--- config.mk ---
export PLATFORM = asap7
export DESIGN_NAME = mem_arbiter_flat
export DESIGN_NICKNAME = d
export VERILOG_FILES = /design/src/rtl/mem_arbiter_if.sv /design/src/rtl/mem_arbiter.sv /design/src/flat_wrapper.sv
export SDC_FILE = /design/constraint.sdc
export NUM_CORES = 1
export LEC_CHECK = 0
export BUFFER_PORTS_ARGS = -buffer_cell BUFx3_ASAP7_75t_R
export CAP_MARGIN = 20
export CORE_MARGIN = 1.5
export CORE_UTILIZATION = 46
export CORNER = TC
export CTS_BUF_LIST = BUFx8_ASAP7_75t_R
export DETAILED_ROUTE_END_ITERATION = 8
export PLACE_DENSITY = 0.84
export SYNTH_ARGS = -nofsm -noshare
export SYNTH_HDL_FRONTEND = slang
export SYNTH_SLANG_ARGS = --single-unit
--- constraint.sdc ---
# times in ps, capacitances in fF
create_clock -name clk -period 240 [get_ports clk]
set_input_delay 48 -clock clk [delete_from_list [all_inputs] [get_ports clk]]
set_output_delay 48 -clock clk [all_outputs]
set_load 0.5 [all_outputs]
--- src/rtl/mem_arbiter_if.sv ---
// Two-port memory arbiter bus: requester handshakes plus the single memory port.
interface mem_arbiter_if;
    logic       req0;
    logic       req1;
    logic       we0;
    logic       we1;
    logic [7:0] addr0;
    logic [7:0] addr1;
    logic [7:0] wdata0;
    logic [7:0] wdata1;
    logic       gnt0;
    logic       gnt1;
    logic       rvalid0;
    logic       rvalid1;
    logic [7:0] rdata;
    logic       mem_en;
    logic       mem_we;
    logic [7:0] mem_addr;
    logic [7:0] mem_wdata;
    logic [7:0] mem_rdata;
    logic       busy;

    // Arbiter side
    modport slave (
        input  req0, req1, we0, we1, addr0, addr1, wdata0, wdata1, mem_rdata,
        output gnt0, gnt1, rvalid0, rvalid1, rdata,
        output mem_en, mem_we, mem_addr, mem_wdata, busy
    );

    // Requesters and memory side
    modport master (
        output req0, req1, we0, we1, addr0, addr1, wdata0, wdata1, mem_rdata,
        input  gnt0, gnt1, rvalid0, rvalid1, rdata,
        input  mem_en, mem_we, mem_addr, mem_wdata, busy
    );
endinterface

--- src/rtl/mem_arbiter.sv ---
// Two-port memory arbiter: round-robin or fixed-priority selection, one command
// in flight, IDLE -> ACCESS (one cycle) -> RESP (reads only) -> IDLE.
module mem_arbiter #(
    parameter bit RR = 1'b1
) (
    input  logic          clk,
    input  logic          rst_n,
    mem_arbiter_if.slave  bus
);

    typedef enum logic [1:0] {
        IDLE   = 2'd0,
        ACCESS = 2'd1,
        RESP   = 2'd2
    } state_t;

    state_t     state_r;
    state_t     nxt_state_s;
    logic       load_s;
    logic       win_s;
    logic       sel_we_s;
    logic [7:0] sel_addr_s;
    logic [7:0] sel_wdata_s;
    logic       last_r;
    logic       winner_r;
    logic       cmd_we_r;
    logic [7:0] cmd_addr_r;
    logic [7:0] cmd_wdata_r;

    // Pick the winning port and mux its command fields
    always_comb begin
        win_s = 1'b0;
        if (RR) begin
            if (bus.req0 && bus.req1) begin
                win_s = ~last_r;
            end else if (bus.req1) begin
                win_s = 1'b1;
            end else begin
                win_s = 1'b0;
            end
        end else begin
            if (bus.req0) begin
                win_s = 1'b0;
            end else if (bus.req1) begin
                win_s = 1'b1;
            end else begin
                win_s = 1'b0;
            end
        end
        if (win_s) begin
            sel_we_s    = bus.we1;
            sel_addr_s  = bus.addr1;
            sel_wdata_s = bus.wdata1;
        end else begin
            sel_we_s    = bus.we0;
            sel_addr_s  = bus.addr0;
            sel_wdata_s = bus.wdata0;
        end
    end

    // Next-state logic; load_s marks the IDLE->ACCESS command capture
    always_comb begin
        nxt_state_s = state_r;
        load_s      = 1'b0;
        case (state_r)
            IDLE: begin
                if (bus.req0 || bus.req1) begin
                    nxt_state_s = ACCESS;
                    load_s      = 1'b1;
                end else begin
                    nxt_state_s = IDLE;
                end
            end
            ACCESS: begin
                if (cmd_we_r) begin
                    nxt_state_s = IDLE;
                end else begin
                    nxt_state_s = RESP;
                end
            end
            RESP:    nxt_state_s = IDLE;
            default: nxt_state_s = IDLE;
        endcase
    end

    // State register
    always_ff @(posedge clk or negedge rst_n) begin
        if (!rst_n) begin
            state_r <= IDLE;
        end else begin
            state_r <= nxt_state_s;
        end
    end

    // Command registers and last-grant pointer, captured when a request is accepted
    always_ff @(posedge clk or negedge rst_n) begin
        if (!rst_n) begin
            last_r      <= 1'b1;
            winner_r    <= 1'b0;
            cmd_we_r    <= 1'b0;
            cmd_addr_r  <= 8'h00;
            cmd_wdata_r <= 8'h00;
        end else if (load_s) begin
            last_r      <= win_s;
            winner_r    <= win_s;
            cmd_we_r    <= sel_we_s;
            cmd_addr_r  <= sel_addr_s;
            cmd_wdata_r <= sel_wdata_s;
        end
    end

    // Registered outputs, computed one cycle ahead so they line up with the state
    always_ff @(posedge clk or negedge rst_n) begin
        if (!rst_n) begin
            bus.gnt0      <= 1'b0;
            bus.gnt1      <= 1'b0;
            bus.mem_en    <= 1'b0;
            bus.mem_we    <= 1'b0;
            bus.mem_addr  <= 8'h00;
            bus.mem_wdata <= 8'h00;
            bus.rvalid0   <= 1'b0;
            bus.rvalid1   <= 1'b0;
            bus.busy      <= 1'b0;
        end else begin
            bus.gnt0      <= load_s & ~win_s;
            bus.gnt1      <= load_s & win_s;
            bus.mem_en    <= load_s;
            bus.mem_we    <= load_s & sel_we_s;
            bus.mem_addr  <= load_s ? sel_addr_s : 8'h00;
            bus.mem_wdata <= load_s ? sel_wdata_s : 8'h00;
            bus.rvalid0   <= (state_r == ACCESS) & ~cmd_we_r & ~winner_r;
            bus.rvalid1   <= (state_r == ACCESS) & ~cmd_we_r & winner_r;
            bus.busy      <= (nxt_state_s != IDLE);
        end
    end

    // Memory read data arrives during RESP, so it is passed straight through
    assign bus.rdata = (bus.rvalid0 | bus.rvalid1) ? bus.mem_rdata : 8'h00;

endmodule

--- src/flat_wrapper.sv ---
// flat-port wrapper written by rule: the top's interface ports become plain ports
module mem_arbiter_flat 
#(
    parameter bit RR = 1'b1
)
  (clk, rst_n, bus_req0, bus_req1, bus_we0, bus_we1, bus_addr0, bus_addr1, bus_wdata0, bus_wdata1, bus_mem_rdata, bus_gnt0, bus_gnt1, bus_rvalid0, bus_rvalid1, bus_rdata, bus_mem_en, bus_mem_we, bus_mem_addr, bus_mem_wdata, bus_busy);
  mem_arbiter_if bus_i ();
  input  logic clk;
  input  logic rst_n;
  input wire logic [$bits(bus_i.req0)-1:0] bus_req0;
  input wire logic [$bits(bus_i.req1)-1:0] bus_req1;
  input wire logic [$bits(bus_i.we0)-1:0] bus_we0;
  input wire logic [$bits(bus_i.we1)-1:0] bus_we1;
  input wire logic [$bits(bus_i.addr0)-1:0] bus_addr0;
  input wire logic [$bits(bus_i.addr1)-1:0] bus_addr1;
  input wire logic [$bits(bus_i.wdata0)-1:0] bus_wdata0;
  input wire logic [$bits(bus_i.wdata1)-1:0] bus_wdata1;
  input wire logic [$bits(bus_i.mem_rdata)-1:0] bus_mem_rdata;
  output wire logic [$bits(bus_i.gnt0)-1:0] bus_gnt0;
  output wire logic [$bits(bus_i.gnt1)-1:0] bus_gnt1;
  output wire logic [$bits(bus_i.rvalid0)-1:0] bus_rvalid0;
  output wire logic [$bits(bus_i.rvalid1)-1:0] bus_rvalid1;
  output wire logic [$bits(bus_i.rdata)-1:0] bus_rdata;
  output wire logic [$bits(bus_i.mem_en)-1:0] bus_mem_en;
  output wire logic [$bits(bus_i.mem_we)-1:0] bus_mem_we;
  output wire logic [$bits(bus_i.mem_addr)-1:0] bus_mem_addr;
  output wire logic [$bits(bus_i.mem_wdata)-1:0] bus_mem_wdata;
  output wire logic [$bits(bus_i.busy)-1:0] bus_busy;
  assign bus_i.req0 = bus_req0;
  assign bus_i.req1 = bus_req1;
  assign bus_i.we0 = bus_we0;
  assign bus_i.we1 = bus_we1;
  assign bus_i.addr0 = bus_addr0;
  assign bus_i.addr1 = bus_addr1;
  assign bus_i.wdata0 = bus_wdata0;
  assign bus_i.wdata1 = bus_wdata1;
  assign bus_i.mem_rdata = bus_mem_rdata;
  assign bus_gnt0 = bus_i.gnt0;
  assign bus_gnt1 = bus_i.gnt1;
  assign bus_rvalid0 = bus_i.rvalid0;
  assign bus_rvalid1 = bus_i.rvalid1;
  assign bus_rdata = bus_i.rdata;
  assign bus_mem_en = bus_i.mem_en;
  assign bus_mem_we = bus_i.mem_we;
  assign bus_mem_addr = bus_i.mem_addr;
  assign bus_mem_wdata = bus_i.mem_wdata;
  assign bus_busy = bus_i.busy;
  mem_arbiter #(.RR(RR)) u_core (.clk(clk), .rst_n(rst_n), .bus(bus_i));
endmodule
* After elaboration in Yosys (flattened, before gate mapping)
Index checks and enable logic that the tools add are counted.
Storage, ports and cells: flip-flop bits (word level) 28, word-level logic and storage cells 42
Operators by class: eq/ne operators 1, mux-type cells 13, bitwise logic cells 11, reduce and logical (&&, ||, !) cells 4
Operators with widths (count):
- $mux W8 | 5
- $and A1 B1 Y1 | 6
- $mux W1 | 6
- $not A1 Y1 | 4
- $pmux W2 S2 | 1
- $eq A2 B1 Y1 const B | 1
- $logic_not A2 Y1 | 1
- $mux W2 | 1
- $reduce_bool A2 Y1 | 1
- $logic_and A1 B1 Y1 | 1
- $logic_or A1 B1 Y1 | 1
- $or A1 B1 Y1 | 1

* Longest topological paths before layout
word-level depth 4, mapped depth 5, depth with buffers taken out 3

* Least setup slack after synthesis
OpenSTA, ideal clock, no wires.
path type register -> register, start reg u_core.last_r, end reg, netlist name u_core.bus.mem_addr[0], setup time 18.8 ps, data arrival time 175.1 ps, required time 221.2 ps, setup slack 46.0 ps, cell stages (with the launch flop) 6, buffers on the path 2, period minus slack after synthesis 194.0 ps, path through DFFASRHQNx1 -> NAND2x1 -> AND4x1 -> BUFx6f -> BUFx12f -> AO22x2
On the way: word-level cells in the longest chain between the ends 4
RTL lines:
- start, declared | line mem_arbiter.sv:24 | logic last_r;
- start signal, assigned | line mem_arbiter.sv:104 | last_r <= win_s;
- $not A1 Y1 | line mem_arbiter.sv:35 | win_s = ~last_r;
- $mux W1 | line mem_arbiter.sv:34 | if (bus.req0 && bus.req1) begin
- $mux W8 | line mem_arbiter.sv:50 | if (win_s) begin
- $mux W8 | line mem_arbiter.sv:129 | bus.mem_addr <= load_s ? sel_addr_s : 8'h00;
Every way passes these cells. A chain may end at the register's enable or synchronous reset.

* Final worst setup path
start reg, netlist name u_core.bus.rvalid1, end out bus_rdata[4]
On the way: word-level cells in the longest chain between the ends 2
RTL lines:
- $or A1 B1 Y1 | line mem_arbiter.sv:138 | assign bus.rdata = (bus.rvalid0 | bus.rvalid1) ? bus.mem_rdata : 8'h00;
- $mux W8 | line mem_arbiter.sv:138
- end, declared | line flat_wrapper.sv:23 | output wire logic [$bits(bus_i.rdata)-1:0] bus_rdata;
Every way passes these cells.

==> flow_summary.toml <==
[power]
p_sw_frac = 0.288
p_seq_frac = 0.403
p_per_area_mw_per_mm2 = 20500
switchingPower_uw = 151
p_clk_frac = 0.156
ir_drop_v = 0.00549
intPower_uw = 373
power.leakage_uw = 0.0191
combPwrFrac = 0.441

[die]
initial_core_util = 0.493
die_w_um = 9.01
die_area_um2 = 81.1
coreArea_um2 = 33.7
die_h_um = 9.01
fp-row-count = 21
ios = 77

[cts]
postCtsHoldBufs = 0
cts_made_buffers = 3
insertion_delay_ps = 46
ctsResizeCount = 0
clk_pin_slew_ps = 17
tritoncts = "done"
cts_setup_buffers = 0
ctsLongestPathBuffers = 2
cts-root-buf = "BUFx8"
clock_sinks = 27
cts_max_level = 1

[sta]
worstMarginPinSlew_ps = 81.5
relSlewSlack = 0.745
setup_violations = 0
finClkSkew_ps = 2.41
setup_tns_ps = 0
clock.fmax_ghz = 4.31
slew_violations = 0
finalCriticalPeriod_ps = 232
fin_crit_sh = 0.966
rsz0062_at_grt = "false"
final_hold_viol_count = 0

[grt]
grt_max_degree = 28
grt_pass1_vias = 1293
grt.total_usage = 0.0618
overflow = 0
grt_pass1_wl_um = 619

[setup_path]
path_depth = 3
criticalPathCategory = "reg -> out"
cp-end-kind = "primary output"
crit_path_top_delay_cell = "DFFASRHQNx1"
path_buf_inv = 1
critPathMaxFanout = 8
slowest_delay_ps = 69
required_ps = 192
cp_cell_sequence = "NAND2x2 -> AND2x2 -> BUFx3"
crit_arrival_ps = 184
critical_path.startpoint_type = "flop"
rr_worst_depth = 4
crit_family = "flip-flops"

[synth]
synth_area_um2 = 16.6
synthTopCellsByArea = "DFFASRHQNx1, AO22x2, INVx1"
ys_seq_area_frac = 0.617
yosysTopAreaCell = "DFFASRHQNx1"
synth_top_area_share = 0.617
syn_area_per_cell_um2 = 0.166
synth-main-ff-cell = "DFFASRHQNx1"
yosys_warnings = 1
synthesis.instances = 100
synth.distinct_cells = 18
synth_top_cells_by_count = "INVx1, DFFASRHQNx1, AND2x2, AO22x2, AO22x1"
async_reset_ff_frac = 1.00
ys_ff_latch = 27
yosysMostFrequentCell = "INVx1"

[detailed_routing]
vias_per_cell = 5.19
wl_um = 408
num_vias = 1262
drc = 0
first_pass_iters = 2
ant_nets = 0
drt-m2-wl_um = 108
wl_per_cell_um = 1.68
wl_m3_um = 201
drt_iter0_drc = 12
m4WireLength_um = 42

[layout]
utilization = 0.759
design_area_um2 = 25.6
drive_gt1_frac = 0.517
area_delta_synth_final_pct = 54.1
diodes = 0
fin_nets = 248

[min_path]
hold_class = "in -> async"

[flow_run]
cap_violations = 0

[placement]
place_congestion = 0.504
hpwlAfterDp_um = 365
numPortBuffers = 76
dpl_cell_area_um2 = 24.9

[status]
status = "finished clean"
-- metal layers --
metal | vias up | global-route usage | part of all wire
M1 | 486 | - | -
M2 | 632 | 0.0982 | 0.26
M3 | 95 | 0.137 | 0.49
M4 | 47 | 0.0217 | 0.10
M5 | 2 | 0.0467 | 0.13
M6 | 0 | 0 | 0
M7 | - | 0 | 0
-- cell type report --
type	instances	area, um^2
repair buffers	77	6.74
well taps	42	1.22
clock inverters	1	0.0437
flip-flops and latches	27	10.2
inverters	28	1.22
clock buffers	3	0.525
fillers	177	8.11
multi-input cells	38	4.40
tie cells	27	1.18
-- cells by family after synthesis --
logic type	count (synthesis)	synth area share
buffers and inverters	34	0.119
DFF	27	0.617
and+or+nand+nor	16	0.0852
other	1	0.00264
AOI/OAI and AO/OA	22	0.177
-- flip-flops by register name (all words and copies together) (netlist names) --
name / count
u_core.bus.busy: 1
u_core.bus.gnt0: 1
u_core.bus.mem_we: 1
u_core.state_r: 2
u_core.bus.rvalid0: 1
u_core.bus.gnt1: 1
u_core.last_r: 1
u_core.cmd_we_r: 1
u_core.bus.mem_wdata: 8
u_core.bus.rvalid1: 1
u_core.winner_r: 1
u_core.bus.mem_addr: 8
-- power groups by stage --
stage	Sequential, uW	Combinational, uW	Clock, uW
after CTS	210	234	82.7
after detailed placement	213	234	0
after global placement	211	229	0
after global routing	213	245	86.7
after floorplan	210	141	0
final	211	231	81.8
-- metrics by stage --
step	hold WS (ps)	cells	power, uW	setup slack, ps
after floorplan	21.3	126	350	46.0
after global placement	58.7	239	439	43.8
after detailed placement	59.4	239	447	36.7
after CTS	8.41	243	526	0.575
after global routing	7.40	243	545	0.216
final	5.14	243	524	8.21
-- cell usage in the layout, fill, tap and decap left out --
cell and count:
NAND2x2 1, BUFx3 77, TIEHIx1 27, AO21x1 2, AO22x1 8, INVx1 29
BUFx8 3, DFFASRHQNx1 27, AO22x2 9, OA211x2 1, AND3x1 2, AND2x2 10
NAND2x1 1, OA21x2 1, AND4x1 1, OR2x2 1, AO222x2 1
-- worst register-to-register path: cells and delay by family (launching register included) --
family | cells | stage delay [ps]
buf+inv | 1 | 32
flops | 1 | 68
simple gates | 2 | 51
compound gates | 1 | 34
-- worst paths after layout --
path                       slack, ps                          from                                end
max                                8  u_core.bus.rvalid1$_DFF_PN0_                       bus_rdata[4]
min                                5                         rst_n   u_core.bus.mem_addr[3]$_DFF_PN0_
max reg2reg                       38     u_core.last_r$_DFFE_PN1P_  u_core.bus.mem_wdata[5]$_DFF_PN0_
min reg2reg                       70   u_core.winner_r$_DFFE_PN0P_       u_core.bus.rvalid0$_DFF_PN0_
max in group asynchronous        187                         rst_n          u_core.last_r$_DFFE_PN1P_
min in group clk                  19                  bus_addr1[1]   u_core.bus.mem_addr[1]$_DFF_PN0_
Note: power is estimated with default switching activity, not from simulation.
